### src/rtl/ps2_pkg.sv
// ps2_pkg: shared definitions for the PS/2 frame receiver.
//   - receiver FSM state encoding
//   - frame length derivation (start + data + parity + stop)
//   - default parameter values (100 MHz system clock)
package ps2_pkg;

    // Receiver FSM states.
    typedef enum logic [1:0] {
        IDLE  = 2'd0,
        RECV  = 2'd1,
        CHECK = 2'd2
    } ps2_state_e;

    // 34 us at 100 MHz: longest allowed gap between two bit edges of a frame.
    localparam int DEF_TIMEOUT_CYC = 3400;

    // Minimum safe synchroniser depth for asynchronous pins.
    localparam int DEF_SYNC_STAGES = 2;

    // Start bit, payload, parity bit and stop bit.
    function automatic int frame_len(input int data_bits);
        return data_bits + 3;
    endfunction

endpackage

### src/rtl/ps2_sync_edge.sv
// ps2_sync_edge: multi-flop synchroniser with falling-edge detection for one
// asynchronous input line. All flops reset to 1 because PS/2 lines idle high,
// so leaving reset never produces a spurious falling edge.
//
// Ports:
//   ck    in   system clock
//   reset in   asynchronous active-low reset
//   din   in   raw asynchronous line
//   dout  out  synchronised line (last synchroniser stage)
//   fall  out  high for one cycle when dout goes 1 -> 0
module ps2_sync_edge
    import ps2_pkg::*;
#(
    parameter int SYNC_STAGES = DEF_SYNC_STAGES
) (
    input  logic ck,
    input  logic reset,
    input  logic din,
    output logic dout,
    output logic fall
);

    logic [SYNC_STAGES-1:0] sync_q;
    logic [SYNC_STAGES-1:0] sync_d;
    logic                   prev_q;
    logic                   prev_d;

    always_comb begin
        sync_d = {sync_q[SYNC_STAGES-2:0], din};
        prev_d = sync_q[SYNC_STAGES-1];
    end

    // NOTE: state flops use non-blocking assignments so every flop samples the
    // pre-edge values; blocking here would collapse the synchroniser chain.
    always_ff @(posedge ck or negedge reset) begin
        if (!reset) begin
            sync_q <= '1;
            prev_q <= 1'b1;
        end else begin
            sync_q <= sync_d;
            prev_q <= prev_d;
        end
    end

    assign dout = sync_q[SYNC_STAGES-1];
    assign fall = prev_q & ~sync_q[SYNC_STAGES-1];

endmodule

### src/rtl/ps2_frame_rx.sv
// ps2_frame_rx: receives one PS/2-style frame per transfer
// (start, DATA_BITS data LSB first, parity, stop), validates it and presents
// the payload through a valid/ready output register.
//
// Ports:
//   ck          in   system clock, rising edge
//   reset       in   asynchronous active-low reset
//   ps2_clk     in   raw device clock (async, idles high)
//   ps2_data    in   raw device data (async, idles high)
//   rx_data     out  received payload, stable while rx_valid=1
//   rx_valid    out  payload available
//   rx_ready    in   consumer accepts when rx_valid & rx_ready
//   parity_err  out  1-cycle pulse, frame dropped on parity mismatch
//   frame_err   out  1-cycle pulse, bad start/stop bit, frame dropped
//   timeout_err out  1-cycle pulse, frame aborted after inter-bit timeout
//   overrun     out  1-cycle pulse, good frame dropped (previous unaccepted)
module ps2_frame_rx
    import ps2_pkg::*;
#(
    parameter int DATA_BITS   = 8,
    parameter int TIMEOUT_CYC = DEF_TIMEOUT_CYC,
    parameter bit PARITY_ODD  = 1'b1,
    parameter int SYNC_STAGES = DEF_SYNC_STAGES
) (
    input  logic                 ck,
    input  logic                 reset,
    input  logic                 ps2_clk,
    input  logic                 ps2_data,
    output logic [DATA_BITS-1:0] rx_data,
    output logic                 rx_valid,
    input  logic                 rx_ready,
    output logic                 parity_err,
    output logic                 frame_err,
    output logic                 timeout_err,
    output logic                 overrun
);

    localparam int FRAME_LEN = frame_len(DATA_BITS);
    localparam int TO_W      = $clog2(TIMEOUT_CYC + 1);
    localparam int BC_W      = $clog2(FRAME_LEN + 1);

    localparam logic [TO_W-1:0] TO_MAX  = TO_W'(TIMEOUT_CYC);
    // Timeout fires in the cycle the counter would step onto TO_MAX.
    localparam logic [TO_W-1:0] TO_LAST = TO_W'(TIMEOUT_CYC - 1);
    // bitcnt value just before the stop bit arrives.
    localparam logic [BC_W-1:0] BC_PENULT = BC_W'(FRAME_LEN - 1);

    // ------------------------------------------------------------------
    // Pin synchronisation
    // ------------------------------------------------------------------
    logic clk_fall;
    logic clk_sync_unused;
    logic data_s;
    logic data_fall_unused;

    ps2_sync_edge #(.SYNC_STAGES(SYNC_STAGES)) u_sync_clk (
        .ck    (ck),
        .reset (reset),
        .din   (ps2_clk),
        .dout  (clk_sync_unused),
        .fall  (clk_fall)
    );

    // Data line only needs synchronising; it is sampled on the clock-line edge.
    ps2_sync_edge #(.SYNC_STAGES(SYNC_STAGES)) u_sync_data (
        .ck    (ck),
        .reset (reset),
        .din   (ps2_data),
        .dout  (data_s),
        .fall  (data_fall_unused)
    );

    // ------------------------------------------------------------------
    // State
    // ------------------------------------------------------------------
    ps2_state_e             state_q,       state_d;
    logic [BC_W-1:0]        bitcnt_q,      bitcnt_d;
    logic [TO_W-1:0]        tcnt_q,        tcnt_d;
    logic [FRAME_LEN-1:0]   shift_q,       shift_d;
    logic [DATA_BITS-1:0]   rx_data_q,     rx_data_d;
    logic                   rx_valid_q,    rx_valid_d;
    logic                   parity_err_q,  parity_err_d;
    logic                   frame_err_q,   frame_err_d;
    logic                   timeout_err_q, timeout_err_d;
    logic                   overrun_q,     overrun_d;

    // Fields of a completed frame; bits enter at the MSB and shift right.
    logic                 f_start;
    logic                 f_stop;
    logic                 f_parity;
    logic [DATA_BITS-1:0] f_payload;

    always_comb begin
        f_start   = shift_q[0];
        f_stop    = shift_q[FRAME_LEN-1];
        f_parity  = shift_q[FRAME_LEN-2];
        f_payload = shift_q[DATA_BITS:1];
    end

    // ------------------------------------------------------------------
    // Next-state logic
    // ------------------------------------------------------------------
    always_comb begin
        // NOTE: every output gets a default before the case so no path leaves
        // a variable unassigned, which would otherwise infer a latch.
        state_d       = state_q;
        bitcnt_d      = bitcnt_q;
        tcnt_d        = '0;
        shift_d       = shift_q;
        rx_data_d     = rx_data_q;
        rx_valid_d    = rx_valid_q;
        parity_err_d  = 1'b0;
        frame_err_d   = 1'b0;
        timeout_err_d = 1'b0;
        overrun_d     = 1'b0;

        // Handshake: payload consumed, valid drops next cycle. A load in
        // CHECK below overrides this, keeping valid high for the new word.
        if (rx_valid_q && rx_ready) begin
            rx_valid_d = 1'b0;
        end

        case (state_q)
            IDLE: begin
                // A falling edge with data high is line noise, not a start bit.
                if (clk_fall && !data_s) begin
                    shift_d  = {data_s, shift_q[FRAME_LEN-1:1]};
                    bitcnt_d = BC_W'(1);
                    state_d  = RECV;
                end
            end

            RECV: begin
                if (clk_fall) begin
                    shift_d  = {data_s, shift_q[FRAME_LEN-1:1]};
                    bitcnt_d = bitcnt_q + 1'b1;
                    if (bitcnt_q == BC_PENULT) begin
                        state_d = CHECK;
                    end
                end else if (tcnt_q == TO_LAST) begin
                    timeout_err_d = 1'b1;
                    bitcnt_d      = '0;
                    state_d       = IDLE;
                end else begin
                    tcnt_d = (tcnt_q == TO_MAX) ? tcnt_q : tcnt_q + 1'b1;
                end
            end

            CHECK: begin
                bitcnt_d = '0;
                state_d  = IDLE;
                if (f_start || !f_stop) begin
                    frame_err_d = 1'b1;
                end else if ((^{f_payload, f_parity}) != PARITY_ODD) begin
                    parity_err_d = 1'b1;
                end else if (rx_valid_q && !rx_ready) begin
                    overrun_d = 1'b1;
                end else begin
                    rx_data_d  = f_payload;
                    rx_valid_d = 1'b1;
                end
            end

            default: begin
                bitcnt_d = '0;
                state_d  = IDLE;
            end
        endcase
    end

    // ------------------------------------------------------------------
    // Registers
    // ------------------------------------------------------------------
    always_ff @(posedge ck or negedge reset) begin
        if (!reset) begin
            state_q       <= IDLE;
            bitcnt_q      <= '0;
            tcnt_q        <= '0;
            // NOTE: the shift register is a plain flop vector, so it is reset
            // like any other state; a partial frame must not survive reset.
            shift_q       <= '0;
            rx_data_q     <= '0;
            rx_valid_q    <= 1'b0;
            parity_err_q  <= 1'b0;
            frame_err_q   <= 1'b0;
            timeout_err_q <= 1'b0;
            overrun_q     <= 1'b0;
        end else begin
            state_q       <= state_d;
            bitcnt_q      <= bitcnt_d;
            tcnt_q        <= tcnt_d;
            shift_q       <= shift_d;
            rx_data_q     <= rx_data_d;
            rx_valid_q    <= rx_valid_d;
            parity_err_q  <= parity_err_d;
            frame_err_q   <= frame_err_d;
            timeout_err_q <= timeout_err_d;
            overrun_q     <= overrun_d;
        end
    end

    assign rx_data     = rx_data_q;
    assign rx_valid    = rx_valid_q;
    assign parity_err  = parity_err_q;
    assign frame_err   = frame_err_q;
    assign timeout_err = timeout_err_q;
    assign overrun     = overrun_q;

endmodule

### config.mk
export PLATFORM = ihp-sg13g2
export DESIGN_NAME = ps2_frame_rx
export DESIGN_NICKNAME = d
export VERILOG_FILES = /design/src/rtl/ps2_pkg.sv /design/src/rtl/ps2_sync_edge.sv /design/src/rtl/ps2_frame_rx.sv
export SDC_FILE = /design/constraint.sdc
export NUM_CORES = 1
export LEC_CHECK = 0
export ABC_CLOCK_PERIOD_IN_PS = 1400
export BUFFER_PORTS_ARGS = -buffer_cell sg13g2_buf_2
export CORE_MARGIN = 20
export CORE_UTILIZATION = 25
export DETAILED_ROUTE_END_ITERATION = 10
export PLACE_DENSITY_LB_ADDON = 0.25
export SLEW_MARGIN = 20
export SYNTH_ARGS = -nofsm -noshare
export SYNTH_HDL_FRONTEND = slang
export SYNTH_SLANG_ARGS = --single-unit
### constraint.sdc
create_clock -name ck -period 1.4 [get_ports ck]
set_clock_uncertainty 0.05 [all_clocks]
set_input_delay 0.07 -clock ck [delete_from_list [all_inputs] [get_ports ck]]
set_output_delay 0.07 -clock ck [all_outputs]
set_load 0.01 [all_outputs]
==> results of run 1 <==
==> synth_stat cells (2+ instances only) <==
cell and number:
a21o_1 2, a21oi_1 5, a22oi_1 2, buf_2 2
dfrbpq_1 47, inv_1 10, mux2_1 21, nand2_1 7
nand2b_1 4, nand3_1 5, nand3b_1 3, nand4_1 3
nor2_1 16, nor2b_1 5, nor3_1 7, nor4_1 2
o21ai_1 8, or3_1 2, xnor2_1 13, xor2_1 6
==> worst paths after layout <==
check	start	to	slack (ns)	depth (start not counted)
min reg2reg	u_sync_clk.sync_q[0]$_DFF_PN1_	u_sync_clk.sync_q[1]$_DFF_PN1_	0.15	0
max reg2reg	shift_q[8]$_DFFE_PN0P_	rx_data[4]$_DFFE_PN0P_	0.15	5
min	rx_ready	rx_valid$_DFF_PN0_	0.03	3
max in group asynchronous	reset	tcnt_q[6]$_DFFE_PN0P_	0.98	2
max	shift_q[8]$_DFFE_PN0P_	rx_data[4]$_DFFE_PN0P_	0.15	5
min in group asynchronous	reset	shift_q[0]$_DFFE_PN0P_	0.14	2
==> critical path, delay by kind of cell (launching register included) <==
family / cells / cell delay [ns]
multiplexers: 2 / 0.50
XOR/XNOR: 3 / 0.37
flip-flops: 1 / 0.22
==> layout make-up <==
type                            count  share of cell area [%]
Clock buffer                        9                   3.148
Clock inverter                      1                  0.1312
Inverter                           10                   1.312
Multi-Input combinational cell    116                   32.62
Sequential cell                    47                   55.49
Timing Repair Buffer               35                   7.302
==> report_power, final <==
part / switching, mW / internal [mW]
Combinational: 0.317 / 0.403
Sequential: 0.161 / 2.13
Clock: 0.273 / 0.238
Total: 0.751 / 2.78
==> registers in the layout (all words and copies together), names as in the netlist <==
register            count
parity_err              1
state_q                 2
bitcnt_q                4
rx_data                 8
shift_q                11
rx_valid                1
u_sync_clk.sync_q       2
tcnt_q                 12
u_sync_data.sync_q      2
overrun                 1
timeout_err             1
frame_err               1
u_sync_clk.prev_q       1
==> per-stage QoR <==
step	instances	instance area, um2
after floorplan	177	3750
after global placement	206	3981
after detailed placement	206	3981
after CTS	218	4150
after global routing	218	4150
final	218	4150
==> layer usage <==
metal,vias to the layer above,global-route usage [%],part of all wire [%],wire [um]
Metal1,720,-,-,-
Metal2,608,6.747,51,2643
Metal3,3,5.022,48,2495
Metal4,0,0,0.43,22
Metal5,-,0,0,0
==> cells by family after synthesis <==
logic type	Yosys count
xor+xnor	19
mux	21
simple gates	59
buf+inv	14
compound gates	17
flops	47
==> summary.md, run 1 <==
| Metric | Value |
|---|---|
| Number of max-fanout violations in the final report | `0` |
| Final Power | `3.527 mW` |
| Unrepaired setup endpoints after global routing | `no` |
| Area leader, netlist | `dfrbpq_1` |
| Final Net Count | `224` |
| Routed length per instance | `23.67 um` |
| Number of DRC violations after detailed routing | `0` |
| Arrival time at the worst endpoint | `1.32 ns` |
| Initial cell density of the core | `26.25%` |
| Total number of vias | `1331` |
| Area share of the largest cell type after synthesis | `61.39%` |
| Slowest stage cell on the critical path | `mux2_1` |
| Distinct cell type count of the synthesized netlist | `27` |
| Post-synthesis xor/xnor area fraction | `7.354%` |
| Worst Hold Class | `in2reg` |
| Cell types with the largest area share after synthesis | `dfrbpq_1 (61%), mux2_1 (10%), xnor2_1 (5.0%), nor2_1 (3.1%), xor2_1 (2.3%)` |
| Dominant combinational cell family by area after synthesis | `simple AND/OR/NAND/NOR gates` |
| Number of filler instances in the final layout | `952` |
| Hold Buf Count CTS | `2` |
| Critical path endpoint category | `flop` |
| Antenna violations before repair | `0` |
| Minimum hold slack | `0.03258 ns` |
| Tmin final | `1.250 ns` |
| Die Outline Area | `26400 um2` |
| Share of final-layout standard cells stronger than drive strength 1 | `12.84%` |
| Total Neg Setup Slack | `0 ns` |
| Number of violations reported at the end of detailed-routing iteration 0 | `46` |
| Run status | `completed` |
| Maximum count of clock buffers along a single path | `2` |
| Number of buffers inserted during clock tree synthesis | `9` |
| Maximum frequency from static timing analysis | `800.0 MHz` |
| Critical path class | `reg2reg` |
| Share of cell area taken by muxes after synthesis | `10.16%` |
| Detailed Routing Iterations Pass 1 | `4` |
| Netlist area before placement | `3750 um2` |
| Share of the core filled with cells | `29.04%` |
| Number of max-slew violations in the final report | `0` |
| Vert. Die Dim | `162.5 um` |
| Measured slew at the worst slew-check pin | `0.2374 ns` |
| Cts repair resizes | `0` |
| Commonest non-fill, non-tap cell in the layout | `dfrbpq_1` |
| Port-buffer cells | `17` |
| CP Launch Type | `flop` |
| Worst setup slack after placement | `0.1240 ns` |
| Number of register bits inferred by synthesis | `47` |
| Simple-gate share of the synthesized area | `14.18%` |
| Wirelength, routed | `5161 um` |
| Storage cell area | `2302 um2` |
| Worst-Skew Late Latency | `0.23 ns` |
| Cell area power density | `850.1 nW/um2` |
| Crit path top cell by count | `xnor2_1` |
| Worst slew margin relative to its limit | `90.53%` |
| PnR worst setup slack | `0.1499 ns` |
| Cell Chain, Critical Path | `xnor2_1 -> xnor2_1 -> xnor2_1 -> mux2_1 -> mux2_1` |
| Final number of hold-violating endpoints | `0` |
| IR drop worst, VDD | `6.004 mV` |
| Critical-path maximum fanout | `8` |
| Sink count of the clock tree | `47` |
| Final clock period utilization by the worst path | `89.29%` |
| Standby leakage power | `647.6 nW` |
| Post-synthesis compound-gate area fraction | `4.401%` |
| Area taken by multi-input logic gates | `1354 um2` |
| Die W | `162.5 um` |
| Remaining antenna violation count | `0` |
| Number of max-capacitance violations reported | `0` |
| H-tree level count | `3` |
| RePlAce Congestion | `0.4751` |
| Most frequent cells in the layout | `dfrbpq_1 (47), mux2_1 (21), buf_2 (17), nor2_1 (16), buf_1 (16)` |
| Floorplan Core Area | `14290 um2` |
| Floorplan row count | `31` |
| Clock slew at the register clock pins of the worst setup and hold paths | `0.04 ns` |
| Maximum number of pins on one net before global-route repair | `9` |
| Synth Warn # | `1` |
| WP data required | `1.47 ns` |
| Setup Buffers After CTS | `0` |
| TritonCTS clock tree | `done` |
| DPL Wire Length | `3804 um` |
| Global-route wire length before repair | `8460 um` |
| All-layer global routing usage | `2.895%` |
| CTS root buf | `buf_4` |
| Net count after synthesis | `182` |
| Worst stage delay on the critical path | `0.32 ns` |
| Avg Vias per Cell | `6.106` |
| Number of failing setup endpoints in the final timing report | `0` |
| Post-synthesis sequential area ratio | `61.39%` |
| Average size of a mapped cell | `21.19 um2` |
| Tap cells | `0` |
| Top-level port count | `18` |
| Congestion Overflow GR | `0` |
| Antenna Diode Count | `0` |
| Synthesized instance count | `177` |
| Via count of the first global-routing pass | `1479` |
| Layout area overhead | `10.64%` |
| Main flop type after synthesis | `dfrbpq_1` |
(Power assumes the default switching activity.)
==> run 2, diff against run 1 <==
Settings changed: CTS_BUF_LIST set to sg13g2_buf_8, GPL_TIMING_DRIVEN set to 0, REMOVE_ABC_BUFFERS set to 1.
==> run 2 against run 1 <==
- core utilization rose by 0.44 points
- combinational power rose by 2%
- worst hold slack improved by 0.061 ns
- cell count fell by 2.3%
- clock-buffer cell count did not move
- critical path depth rose by 1
- via count fell by 2.6%
- critical endpoint is now state_q[0]$_DFFE_PN0P_
- highest routed layer unchanged
==> summary.md, run 2 (same netlist as run 1, synthesis figures left out) <==
| Metric | Value |
|---|---|
| Run status | `completed` |
| Origin of the critical flop-to-flop path | `state_q[0]$_DFFE_PN0P_` |
| Share of final-layout standard cells stronger than drive strength 1 | `15.02% (+2.2 points)` |
| Critical path endpoint category | `flop` |
| Vert. Die Dim | `162.5 um (unchanged)` |
| Die Outline Area | `26400 um2 (unchanged)` |
| H-tree level count | `3 (unchanged)` |
| Maximum number of pins on one net before global-route repair | `9 (unchanged)` |
| Tap cells | `0 (unchanged)` |
| CP Launch Type | `flop` |
| Storage cell area | `2302 um2 (unchanged)` |
| Top-level port count | `18 (unchanged)` |
| Final Net Count | `219 (-2.2%)` |
| Clock slew at the register clock pins of the worst setup and hold paths | `0.03 ns (about the same)` |
| Layout area overhead | `12.34%` |
| TritonCTS clock tree | `done` |
| Critical-path maximum fanout | `8 (unchanged)` |
| WP data required | `1.41 ns (-0.06 ns)` |
| Tmin final | `1.299 ns (+0.04897 ns)` |
| Worst Hold Class | `in2reg` |
| Number of buffers inserted during clock tree synthesis | `9 (unchanged)` |
| Final number of hold-violating endpoints | `0 (unchanged)` |
| Number of filler instances in the final layout | `931 (-2.2%)` |
| Sink count of the clock tree | `47 (unchanged)` |
| Number of DRC violations after detailed routing | `0 (unchanged)` |
| Floorplan row count | `31 (unchanged)` |
| Congestion Overflow GR | `0 (unchanged)` |
| Wirelength, routed | `5280 um (+2.3%)` |
| Worst-Skew Late Latency | `0.17 ns (-0.06 ns)` |
| Area taken by multi-input logic gates | `1364 um2 (+0.80%)` |
| Worst slew margin relative to its limit | `89.57% (-0.96 points)` |
| Number of max-fanout violations in the final report | `0 (unchanged)` |
| Routed length per instance | `24.79 um (+4.7%)` |
| Final Power | `3.831 mW (+8.6%)` |
| Minimum hold slack | `0.09371 ns (+0.06114 ns)` |
| Detailed Routing Iterations Pass 1 | `4 (unchanged)` |
| Critical path class | `reg2reg` |
| Number of max-capacitance violations reported | `0 (unchanged)` |
| Antenna Diode Count | `0 (unchanged)` |
| All-layer global routing usage | `2.906% (+0.011 points)` |
| Via count of the first global-routing pass | `1349 (-8.8%)` |
| Remaining antenna violation count | `0 (unchanged)` |
| Hold Startpoint | `rx_ready` |
| Most frequent cells in the layout | `dfrbpq_1 (47), mux2_1 (20), buf_2 (17), nor2_1 (16), xnor2_1 (13)` |
| Total number of vias | `1297 (-2.6%)` |
| Hold-critical path depth | `3 (unchanged)` |
| Measured slew at the worst slew-check pin | `0.2615 ns (+0.02414 ns)` |
| Depth of the worst register-to-register path | `6 (+1)` |
| DPL Wire Length | `3817 um (+0.35%)` |
| Port-buffer cells | `17 (unchanged)` |
| Global-route wire length before repair | `8366 um (-1.1%)` |
| Initial cell density of the core | `26.25% (unchanged)` |
| Unrepaired setup endpoints after global routing | `no` |
| IR drop worst, VDD | `7.492 mV (+25%)` |
| Die W | `162.5 um (unchanged)` |
| End point of the worst hold path | `rx_valid$_DFF_PN0_` |
| Floorplan Core Area | `14290 um2 (unchanged)` |
| Maximum frequency from static timing analysis | `769.8 MHz (-3.8%)` |
| Commonest non-fill, non-tap cell in the layout | `dfrbpq_1` |
| Flip-flop count of the largest register, all copies and words added | `12 (unchanged)` |
| RePlAce Congestion | `0.4663 (-1.9%)` |
| Share of the core filled with cells | `29.49% (+0.44 points)` |
| Worst reg2reg setup slack | `0.10 ns (-0.05 ns)` |
| Arrival time at the worst endpoint | `1.31 ns (about the same)` |
| Number of max-slew violations in the final report | `0 (unchanged)` |
| Register name with the most flops | `tcnt_q` |
| Antenna violations before repair | `0 (unchanged)` |
| Standby leakage power | `651.1 nW (+0.53%)` |
| Cell area power density | `909.2 nW/um2 (+7.0%)` |
| Number of failing setup endpoints in the final timing report | `0 (unchanged)` |
| Final clock period utilization by the worst path | `92.79% (+3.5 points)` |
| R2R Path End | `state_q[0]$_DFFE_PN0P_` |
| Avg Vias per Cell | `6.089 (-0.27%)` |
| Number of violations reported at the end of detailed-routing iteration 0 | `19 (-59%)` |
| Worst setup slack after placement | `0.02828 ns (-0.09573 ns)` |
| CTS root buf | `buf_8` |
| Maximum count of clock buffers along a single path | `2 (unchanged)` |
| PnR worst setup slack | `0.1010 ns (-0.04897 ns)` |
==> run 2: changes by cell type in the layout (fill, tap and decap cells not counted), sizes merged <==
cell	previous run	this run
buf	42	37
==> run 2: per-stage QoR <==
step | cell area, um2 | TNS (ns) | instances
2_1_floorplan | 3710 | 0 | 173
3_3_place_gp | 3865 | -1.054 | 190
3_5_place_dp | 3937 | 0 | 200
4_1_cts | 4188 | 0 | 212
5_1_grt | 4213 | 0 | 213
6_report | 4213 | 0 | 213
==> run 2: repair_timing <==
action                     in CTS  in global routing
gates resized for setup         0                  3
hold buffers                    2                  0
setup endpoints to repair       0                 16
hold endpoints to repair        2                  0
setup buffers                   0                  1
==> run 2: metal layers <==
metal	vias up	routed length, um	GRT usage, %
Metal1	711	-	-
Metal2	580	2786	6.799
Metal3	6	2466	5.022
Metal4	0	27	0
Metal5	-	0	0
==> run 2: worst max path at each step <==
| stage | startpoint | to | slack [ns] |
|---|---|---|---|
| final | state_q[0]$_DFFE_PN0P_ | state_q[0]$_DFFE_PN0P_ | 0.10 |
| after global routing | state_q[0]$_DFFE_PN0P_ | state_q[0]$_DFFE_PN0P_ | 0.01 |
| after CTS | tcnt_q[1]$_DFFE_PN0P_ | tcnt_q[11]$_DFFE_PN0P_ | 0.01 |
| after detailed placement | tcnt_q[1]$_DFFE_PN0P_ | tcnt_q[11]$_DFFE_PN0P_ | 0.03 |
| after global placement | u_sync_clk.prev_q$_DFF_PN1_ | shift_q[5]$_DFFE_PN0P_ | -0.11 |
| after floorplan | u_sync_clk.prev_q$_DFF_PN1_ | shift_q[0]$_DFFE_PN0P_ | 0.15 |
==> run 2: critical path, cell delays in order, from the launching register on <==
cell,delay (ns)
dfrbpq_1,0.24
nor2b_1,0.17
nand2_2,0.11
buf_1,0.17
a21o_2,0.23
nand3_1,0.07
mux2_1,0.16
==> run 2: report_power, final <==
| group | internal [mW] | switching (mW) |
|---|---|---|
| Sequential | 2.14 | 0.154 |
| Clock | 0.474 | 0.327 |
| Combinational | 0.402 | 0.332 |
==> run 2: layout make-up <==
| class | instances | share of cell area, % |
|---|---|---|
| Clock buffer | 9 | 5.039 |
| Timing Repair Buffer | 30 | 6.503 |
| Multi-Input combinational cell | 116 | 32.39 |
| Clock inverter | 1 | 0.1292 |
| Sequential cell | 47 | 54.65 |
| Inverter | 10 | 1.292 |
==> run 3, diff against run 2 <==
Settings changed: CORE_MARGIN 20 to 30, SETUP_SLACK_MARGIN set to 0.2.
==> run 3 against run 2 <==
- design area rose by 3.9%
- largest cell class unchanged
- fmax is 11% higher
- largest power group unchanged
- critical path type unchanged
- first-iteration DRC count up 84%
- critical endpoint unchanged
==> summary.md, run 3 (same netlist as run 1, synthesis figures left out) <==
| Metric | Value |
|---|---|
| Run status | `completed` |
| Global-route wire length before repair | `9028 um (+7.9%)` |
| Number of filler instances in the final layout | `982 (+5.5%)` |
| Maximum frequency from static timing analysis | `856.0 MHz (+11%)` |
| Via count of the first global-routing pass | `1411 (+4.6%)` |
| Origin of the critical flop-to-flop path | `state_q[0]$_DFFE_PN0P_` |
| Number of violations reported at the end of detailed-routing iteration 0 | `35 (+16)` |
| Cell area power density | `907.7 nW/um2 (-0.16%)` |
| Measured slew at the worst slew-check pin | `0.2394 ns (-0.02213 ns)` |
| Wirelength, routed | `5694 um (+7.8%)` |
| Worst reg2reg setup slack | `0.23 ns (+0.13 ns)` |
| PnR worst setup slack | `0.2318 ns (+0.1308 ns)` |
| Worst stage delay on the critical path | `0.24 ns (about the same)` |
| Port-buffer cells | `17 (unchanged)` |
| Share of final-layout standard cells stronger than drive strength 1 | `18.10% (+3.1 points)` |
| R2R Path End | `state_q[0]$_DFFE_PN0P_` |
| Clock slew at the register clock pins of the worst setup and hold paths | `0.03 ns (about the same)` |
| Maximum number of pins on one net before global-route repair | `9 (unchanged)` |
| Die Outline Area | `33300 um2 (+26%)` |
| Storage cell area | `2315 um2 (+0.55%)` |
| RePlAce Congestion | `0.4816 (+3.3%)` |
| Total number of vias | `1354 (+4.4%)` |
| Slowest stage cell on the critical path | `dfrbpq_1` |
| All-layer global routing usage | `2.435% (-0.47 points)` |
| Critical path class | `reg2reg` |
| Routed length per instance | `24.54 um (-0.99%)` |
| Number of buffers inserted during clock tree synthesis | `9 (unchanged)` |
| Number of max-capacitance violations reported | `0 (unchanged)` |
| Final Power | `3.974 mW (+3.7%)` |
| H-tree level count | `3 (unchanged)` |
| Top-level port count | `18 (unchanged)` |
| Unrepaired setup endpoints after global routing | `yes` |
| Hold Startpoint | `rx_ready` |
| Floorplan row count | `32 (+3.2%)` |
| Most frequent cells in the layout | `dfrbpq_1 (40), buf_1 (29), mux2_1 (20), buf_2 (17), nor2_1 (15)` |
| End point of the worst hold path | `rx_valid$_DFF_PN0_` |
| Vert. Die Dim | `182.5 um (+12%)` |
| Tap cells | `0 (unchanged)` |
| Depth of the worst register-to-register path | `6 (unchanged)` |
| Final Net Count | `238 (+8.7%)` |
| Share of the core filled with cells | `29.69% (+0.20 points)` |
| CTS root buf | `buf_8` |
| Cell Chain, Critical Path | `nor2b_2 -> nand2_2 -> buf_4 -> a21o_2 -> nand3_1 -> mux2_1` |
| WP data required | `1.40 ns (about the same)` |
| Initial cell density of the core | `25.43% (-0.82 points)` |
| Area taken by multi-input logic gates | `1379 um2 (+1.1%)` |
| Maximum count of clock buffers along a single path | `2 (unchanged)` |
| Non-Filler Instances | `232 (+8.9%)` |
| Worst slew margin relative to its limit | `90.45% (+0.88 points)` |
| Tmin final | `1.168 ns (-0.1308 ns)` |
| Worst Hold Class | `in2reg` |
| Die W | `182.5 um (+12%)` |
| Worst-Skew Late Latency | `0.17 ns (about the same)` |
| Remaining antenna violation count | `0 (unchanged)` |
| DPL Wire Length | `3934 um (+3.1%)` |
| Arrival time at the worst endpoint | `1.17 ns (-0.14 ns)` |
| Final clock period utilization by the worst path | `83.45% (-9.3 points)` |
| Detailed Routing Iterations Pass 1 | `4 (unchanged)` |
| Layout area overhead | `16.74%` |
| Floorplan Core Area | `14750 um2 (+3.2%)` |
| Register name with the most flops | `tcnt_q` |
| Flip-flop count of the largest register, all copies and words added | `12 (unchanged)` |
| Critical path endpoint category | `flop` |
| Hold-critical path depth | `3 (unchanged)` |
| Critical-path maximum fanout | `8 (unchanged)` |
| Worst setup slack after placement | `0.05793 ns (+0.02965 ns)` |
| Antenna Diode Count | `0 (unchanged)` |
| Number of failing setup endpoints in the final timing report | `0 (unchanged)` |
| Congestion Overflow GR | `0 (unchanged)` |
| Sink count of the clock tree | `47 (unchanged)` |
| TritonCTS clock tree | `done` |
| Cell Count Post-Placement | `200 (unchanged)` |
| Number of max-slew violations in the final report | `0 (unchanged)` |
| Antenna violations before repair | `0 (unchanged)` |
| Avg Vias per Cell | `5.836 (-4.2%)` |
| Standby leakage power | `666.2 nW (+2.3%)` |
| IR drop worst, VDD | `5.029 mV (-33%)` |
| CP Launch Type | `flop` |
| Number of max-fanout violations in the final report | `0 (unchanged)` |
| Commonest non-fill, non-tap cell in the layout | `dfrbpq_1` |
| Number of DRC violations after detailed routing | `0 (unchanged)` |
| Final number of hold-violating endpoints | `0 (unchanged)` |
==> run 3: how the worst max path moves through the flow <==
stage                           startpoint                     end  cells past startpoint
4_1_cts             state_q[0]$_DFFE_PN0P_  state_q[0]$_DFFE_PN0P_                      6
5_1_grt             state_q[0]$_DFFE_PN0P_  state_q[0]$_DFFE_PN0P_                      6
3_3_place_gp   u_sync_clk.prev_q$_DFF_PN1_  shift_q[0]$_DFFE_PN0P_                      3
2_1_floorplan  u_sync_clk.prev_q$_DFF_PN1_  shift_q[0]$_DFFE_PN0P_                      3
3_5_place_dp         tcnt_q[1]$_DFFE_PN0P_  tcnt_q[11]$_DFFE_PN0P_                      5
6_report            state_q[0]$_DFFE_PN0P_  state_q[0]$_DFFE_PN0P_                      6
==> run 3: per-layer routing <==
layer,share of wire [%],vias up,routed length (um),global-route usage (%)
Metal1,-,753,-,-
Metal2,53,593,3033,5.865
Metal3,46,8,2621,4.063
Metal4,0.68,0,39,0
Metal5,0,-,0,0
==> run 3: final cells by class <==
class | instances | area share, %
Clock buffer | 9 | 4.849
Clock inverter | 1 | 0.1243
Inverter | 10 | 1.243
Multi-Input combinational cell | 116 | 31.50
Sequential cell | 47 | 52.88
Timing Repair Buffer | 49 | 9.407
==> run 3: power by group <==
group	switching, mW	internal (mW)
registers	0.147	2.16
clock network	0.334	0.475
logic	0.368	0.491
total	0.849	3.12
==> run 3: what timing repair did <==
item | CTS | global route
endpoints found under the setup margin | 25 | 16
hold buffers | 2 | 0
resized for setup | 11 | 4
pin swaps | 4 | 6
setup buffers | 4 | 16
hold endpoints to repair | 2 | 0
==> run 3: worst max-delay path: cells and delay by family, from the launching register on <==
kind / cells / cell delay, ns
AOI/OAI and AO/OA: 1 / 0.17
buffers and inverters: 1 / 0.12
DFF: 1 / 0.24
muxes: 1 / 0.15
and+or+nand+nor: 3 / 0.32
==> run 3: metrics by stage <==
| step | area [um2] | setup TNS, ns | hold slack, ns |
|---|---|---|---|
| global placement | 3865 | -1.126 | 0.1324 |
| floorplan | 3710 | 0 | 0.07084 |
| detailed placement | 3937 | 0 | 0.1305 |
| finish | 4378 | 0 | 0.09159 |
| global route | 4378 | 0 | 0.09778 |
| CTS | 4249 | 0 | 0.08263 |
